--- config.mk ---
export PLATFORM = ihp-sg13g2
export DESIGN_NAME = div_unit
export DESIGN_NICKNAME = d
export VERILOG_FILES = /design/src/rtl/div_unit.sv
export SDC_FILE = /design/constraint.sdc
export NUM_CORES = 1
export LEC_CHECK = 0
export BUFFER_PORTS_ARGS = -buffer_cell sg13g2_buf_4
export CAP_MARGIN = 25
export CORE_MARGIN = 35
export CORE_UTILIZATION = 62
export CTS_BUF_LIST = sg13g2_buf_4
export CTS_CLUSTER_DIAMETER = 100
export DETAILED_ROUTE_END_ITERATION = 16
export GPL_ROUTABILITY_DRIVEN = 0
export PLACE_DENSITY = 0.84
export SLEW_MARGIN = 15
export SYNTH_ARGS = -nofsm -noshare
export SYNTH_HDL_FRONTEND = slang
export SYNTH_SLANG_ARGS = --single-unit
--- constraint.sdc ---
create_clock -name clk -period 4.22 [get_ports clk]
set_clock_uncertainty 0.05 [all_clocks]
set_input_delay 0.844 -clock clk [delete_from_list [all_inputs] [get_ports clk]]
set_output_delay 0.844 -clock clk [all_outputs]
set_load 0.01 [all_outputs]
--- src/rtl/div_unit.sv ---
// rtl/div_unit.sv - iterative radix-2 restoring divider for DIV/DIVU (HI/LO result)
module div_unit (
  input  logic        clk,
  input  logic        rst,
  input  logic        div_valid,
  input  logic        div_sign,
  input  logic [31:0] opdata1,
  input  logic [31:0] opdata2,
  input  logic        annul,
  output logic        busy,
  output logic        ready,
  output logic [63:0] result
);

  typedef enum logic [1:0] {
    S_IDLE = 2'd0,
    S_ON   = 2'd1,
    S_END  = 2'd2
  } state_t;

  state_t      r_state;
  logic [4:0]  r_cnt;
  logic        r_neg_quo;
  logic        r_neg_rem;
  logic [31:0] r_divisor;
  logic [63:0] r_work;
  logic        r_ready;
  logic [63:0] r_result;

  logic [31:0] w_abs1;
  logic [31:0] w_abs2;
  logic [64:0] w_shifted;
  logic        w_ge;
  logic [31:0] w_diff;
  logic [63:0] w_next;
  logic [31:0] w_quo;
  logic [31:0] w_rem;
  logic [31:0] w_fix_quo;
  logic [31:0] w_fix_rem;

  // Magnitudes of the operands; only signed requests with bit31 set are negated
  assign w_abs1 = (div_sign && opdata1[31]) ? (~opdata1 + 32'd1) : opdata1;
  assign w_abs2 = (div_sign && opdata2[31]) ? (~opdata2 + 32'd1) : opdata2;

  // One restoring step: shift the {rem, quo} pair left, then trial-subtract the
  // divisor from the upper 33 bits. When the difference is non-negative it is
  // strictly below the divisor, so it always fits back into 32 bits.
  assign w_shifted = {r_work, 1'b0};
  assign w_ge      = (w_shifted[64:32] >= {1'b0, r_divisor});
  assign w_diff    = w_shifted[63:32] - r_divisor;
  assign w_next    = w_ge ? {w_diff, w_shifted[31:1], 1'b1} : w_shifted[63:0];

  assign w_quo     = w_next[31:0];
  assign w_rem     = w_next[63:32];
  assign w_fix_quo = r_neg_quo ? (~w_quo + 32'd1) : w_quo;
  assign w_fix_rem = r_neg_rem ? (~w_rem + 32'd1) : w_rem;

  // Stall request: asserted for an accepted request and for the whole iteration phase
  assign busy = ((r_state == S_IDLE) && div_valid && !annul) || (r_state == S_ON);

  assign ready  = r_ready;
  assign result = r_result;

  // Control FSM with datapath; ready and result are registered on entry to END
  always_ff @(posedge clk) begin
    if (rst) begin
      r_state   <= S_IDLE;
      r_cnt     <= 5'd0;
      r_neg_quo <= 1'b0;
      r_neg_rem <= 1'b0;
      r_divisor <= 32'd0;
      r_work    <= 64'd0;
      r_ready   <= 1'b0;
      r_result  <= 64'd0;
    end else begin
      r_ready <= 1'b0;
      case (r_state)
        S_IDLE: begin
          if (div_valid && !annul) begin
            r_neg_quo <= div_sign && (opdata1[31] ^ opdata2[31]);
            r_neg_rem <= div_sign && opdata1[31];
            r_divisor <= w_abs2;
            r_cnt     <= 5'd0;
            if (opdata2 == 32'd0) begin
              r_state  <= S_END;
              r_ready  <= 1'b1;
              r_result <= 64'd0;
            end else begin
              r_work  <= {32'd0, w_abs1};
              r_state <= S_ON;
            end
          end
        end
        S_ON: begin
          if (annul) begin
            r_state <= S_IDLE;
            r_cnt   <= 5'd0;
          end else begin
            r_work <= w_next;
            r_cnt  <= r_cnt + 5'd1;
            if (r_cnt == 5'd31) begin
              r_state  <= S_END;
              r_ready  <= 1'b1;
              r_result <= {w_fix_rem, w_fix_quo};
            end
          end
        end
        S_END: begin
          r_state <= S_IDLE;
          r_cnt   <= 5'd0;
        end
        default: begin
          r_state <= S_IDLE;
        end
      endcase
    end
  end

endmodule

Yosys cells after proc, flatten, opt, wreduce, memory -nomap -nowiden
Cells that the tools add are included.
Storage, ports and cells
  output and inout bits: 66
  input port bits: 69
  bits in registers: 170
  logic and storage cells: 73
Cells by class
  add/subtract/negate cells: 6
  mux-type cells: 27
  bitwise gates (word level): 5
  reductions and logical operators: 17
  equal/unequal tests: 9
  $lt $le $gt $ge: 1
Operator list (count)
  $mux W64: 8
  $pmux W64 S2: 2
  $add A32 B1 Y32 const B: 4
  $mux W32: 4
  $not A32 Y32: 4
  $ge A33 B32 Y1: 1
  $logic_not A32 Y1: 1
  $sub A32 B32 Y32: 1
  $pmux W5 S3: 1
  $mux W5: 2
  $mux W2: 4
  $logic_and A1 B1 Y1: 6
  $ne A2 B1 Y1 const B: 3
  $reduce_and A2 Y1: 3
  $add A5 B1 Y5 const B: 1
  $eq A5 B5 Y1 const B: 1
  $reduce_and A5 Y1: 1
  $mux W1: 4
  $ne A2 B2 Y1 const B: 2
  $pmux W2 S2: 1
  $reduce_and A4 Y1: 1
  $ne A3 B2 Y1 const B: 1
  $reduce_bool A3 Y1: 1
  $eq A2 B1 Y1 const B: 1
  7 further kinds: 7

Longest topological paths before layout
  depth in word-level cells: 8
  mapped depth: 26
  mapped depth without buffers: 16

Worst setup path after synthesis
Ideal clock, no wire load.
  path kind: input -> register
  start point: input port opdata2[0]
  end point: register r_work[31]
  data required time: 4.032 ns
  stages on the path: 20
  buffers on the path: 5
  arrival: 3.110 ns
  path slack: 0.922 ns
  library setup time: 0.138 ns
  cells stage by stage: buf_2 -> nor4_2 -> and4_1 -> buf_2 -> nand4_1 -> nor4_1 -> nand4_1 -> buf_1 -> nor4_2 -> nand2_1 -> nor3_2 -> nand2b_1 -> nor3_2 -> nand2_1 -> a21oi_1 -> nand2b_1 -> buf_8 -> buf_4 -> a21oi_1 -> a221oi_1
Between the ends
  word-level cells in the longest chain between the ends: 3
RTL lines
  start: declaration: line 8  | input logic [31:0] opdata2,
  $logic_not A32 Y1: line 84  | if (opdata2 == 32'd0) begin
  $ne A2 B2 Y1 (no source line)
  $reduce_and A4 Y1 (no source line)
  end signal: assignment: line 89  | r_work <= {32'd0, w_abs1};
  end signal: assignment: line 99  | r_work <= w_next;
  end: declaration: line 26  | logic [63:0] r_work;
No other way between the ends.
A chain may end at the register's enable or synchronous reset.

Worst setup path in the final report
  start point: register r_work[32]
  end point: register r_result[63] (netlist: result[63])
Between the ends
  word-level cells in the longest chain between the ends: 8
RTL lines
  $sub A32 B32 Y32 / $ge A33 B32 Y1 (equally long branches): line 50, 49
  $mux W64 *: line 51  | assign w_next = w_ge ? {w_diff, w_shifted[31:1], 1'b1} : w_shifted[63:0];
  $not A32 Y32: line 56  | assign w_fix_rem = r_neg_rem ? (~w_rem + 32'd1) : w_rem;
  $add A32 B1 Y32: line 56
  $mux W32 *: line 56
  $mux W64 *: line 101  | if (r_cnt == 5'd31) begin
  $mux W64 *: line 95  | if (annul) begin
  $pmux W64 S2 *: line 77  | case (r_state)
  end signal: assignment: line 104  | r_result <= {w_fix_rem, w_fix_quo};
  end: declaration: line 28  | logic [63:0] r_result;
Every way passes the cells marked *; elsewhere a longest branch is shown, timed or not. The select of a mux whose other input is x is not followed.

==> impl_metrics.ini <==
[sta]
hold_viol = 0
rsz0062_at_grt = no
finalCritPeriodShare = 0.9248
setup_tns_ns = 0
drv_fanout = 1
period_needed_ns = 3.903
fmax_ghz = 0.2562
timing.slew.headroom = 0.8032
final-setup-viol-count = 0
whs_ns = 0.2397
tightest_slew_ns = 0.4936
slew_viol_final = 0

[logic_synthesis]
avgSynthCellArea_um2 = 13.09
synthTopCellsByArea = dfrbpq_1 35%, nor2_1 10%, xnor2_1 7.1%
ys_seq_area_frac = 0.3473
synth_xor_area_frac = 0.1078
synth_cell_type_count = 36
synth_compound_area_frac = 0.1627
yosysTopAreaCellShare = 0.3473
synth_top_area_cell = dfrbpq_1
synth_common_cells = 338 x nor2_1, 171 x buf_1, 170 x dfrbpq_1
syn-cell-area_um2 = 23980
ys.warnings.count = 1
synth_seq_cells = 170
synth.most_common_cell = nor2_1
syn_inst = 1832
synth_comb_area_leader = simple AND/OR/NAND/NOR gates
synthFlopType = dfrbpq_1
synth_mux_area_frac = 0.003027
synth-simple-area-share = 0.2748

[global_route]
grt_antenna_before_repair = 0
grt_pass1_vias = 12190
grt_pass1_wl_um = 81760
grt_max_degree = 17
overflow = 0
track_usage = 0.09494

[pwr]
p_leak_nw = 823.1
vdd_drop_max_mv = 4.006
power_density_nw_per_um2 = 146.2

[cts]
cts_hold_buffers = 0
clockRootBuffer = buf_4
cts_sinks = 170
cts_resized = 0
h-tree-depth = 5
worstSkewPairLatency_ns = 0.41
numCtsBuffers = 49
cts_max_path_buffers = 3
cts_setup_buffers = 0
clk_pin_slew_ns = 0.04
cts_tree = done

[cells_and_area]
utilization = 0.7071
area_delta_synth_final_pct = 11.60
fin_nets = 2150
drive_above_1_share = 0.09622
antennaDiodeCount = 0

[worst_setup_path]
slowest_delay_ns = 0.44
path_cells = nand2b_1 > a221oi_1 > o21ai_1 > a21o_1 > a21o_2 > nand4_1 > a21oi_2 > nor2_1 > buf_1 > buf_1 > nand2_1 > xnor2_1 > or4_1 > nor4_2 > nand3b_1 > or3_1 > nand3_1
crit_path_max_fanout = 8
cp.required_ns = 4.44
crit_path_top_delay_cell = nor2_1
arrival_ns = 4.12
criticalPathCategory = reg -> reg
crit_path_end_kind = flop
worst_setup_path_start_kind = flop
worst_path_most_repeated_cell = buf_1

[hold_path]
min_path_type = reg -> reg

[die]
n_tap_cell = 0
std_cell_rows = 51
core_um2 = 37850
io_pins = 135
die-area_um2 = 71110
start_util = 0.6336
dieHeight_um = 266.7
dieWidth_um = 266.7

[job]
maxCapViolations = 0

[route]
drt-initial-drc-count = 885
vias_per_cell = 6.074
vias = 12690
ant_nets = 0
routed_wl_um = 53430
drcViolationCount = 0
dr.pass1.iters = 5
wire_per_inst_um = 25.57

[place]
dpl.hpwl_um = 43290
io_buffer_count = 134

[status]
outcome = finished with violations
failed_checks = max-fanout violations
==> worst max-delay path: cells and delay by family, from the launching register on <==
kind / cells / cell delay (ns)
AO/OA/AOI/OAI: 5 / 1.14
buffers and inverters: 2 / 0.45
XOR/XNOR: 1 / 0.18
AND/OR/NAND/NOR: 9 / 1.65
flip-flops: 1 / 0.30
==> per-layer routing <==
metal / up-vias / share of wire / track usage / wire length [um]
Metal5: - / 0.00051 / 0 / 27
Metal4: 4 / 0.050 / 0.002355 / 2656
Metal3: 471 / 0.45 / 0.1549 / 24240
Metal2: 5719 / 0.50 / 0.2299 / 26500
Metal1: 6494 / - / - / -
==> cell type report <==
type,instances,area (um2)
multi-input combinational,1355,13150
fill,1897,11090
sequential,170,8328
timing repair buffer,267,2914
tie,170,1234
clock buffer,49,711.2
inverter,68,372.0
clock inverter,10,54.43
==> metrics by stage <==
stage	setup WS [ns]	instances	cell area, um2	total power [mW]
after floorplan	0.9219	2001	25210	2.903
after detailed placement	0.07276	2030	25990	3.055
after global placement	0.1933	2030	25990	3.033
after global routing	0.06328	2089	26760	4.069
after CTS	0.4068	2089	26760	3.900
final	0.3172	2089	26760	3.912
==> state kept, by name, summed over array words and instances, names as in the netlist <==
| signal | flops |
|---|---|
| r_work | 64 |
| result | 64 |
| r_divisor | 32 |
| r_cnt | 5 |
| r_state | 2 |
| r_neg_quo | 1 |
| r_neg_rem | 1 |
| ready | 1 |
==> layout by cell type, fill, tap and decap left out, types with 33 or more instances in the layout <==
cell type    n
o21ai_1    109
nor3_1      48
nor2b_1     33
buf_4      183
a21oi_1    161
nand2_1    130
xor2_1      61
tiehi      170
nand2b_1    65
dfrbpq_1   170
xnor2_1    117
inv_1       77
nand3_1     37
buf_1      131
a22oi_1     77
nor2_1     338
==> report_power, final <==
group / total [mW] / internal (mW) / switching, mW
sequential: 2.26 / 2.22 / 0.0359
clock: 0.867 / 0.432 / 0.434
combinational: 0.787 / 0.306 / 0.481
==> cells by family (layout without fill, tap and decap cells) <==
logic type	count (synthesis)	in the layout
xor+xnor	178	178
buf+inv	306	394
other cells	1	170
flops	170	170
simple gates	781	781
mux	4	4
compound gates	392	392
==> worst paths after layout <==
kind	from	to	slack (ns)	cells past startpoint
worst min-delay path	result[18]	result[18]	0.24	2
worst min register to register	result[18]	result[18]	0.24	2
worst max register to register	r_work[32]	result[63]	0.32	17
worst max-delay path	r_work[32]	result[63]	0.32	17
(Power assumes the default switching activity.)
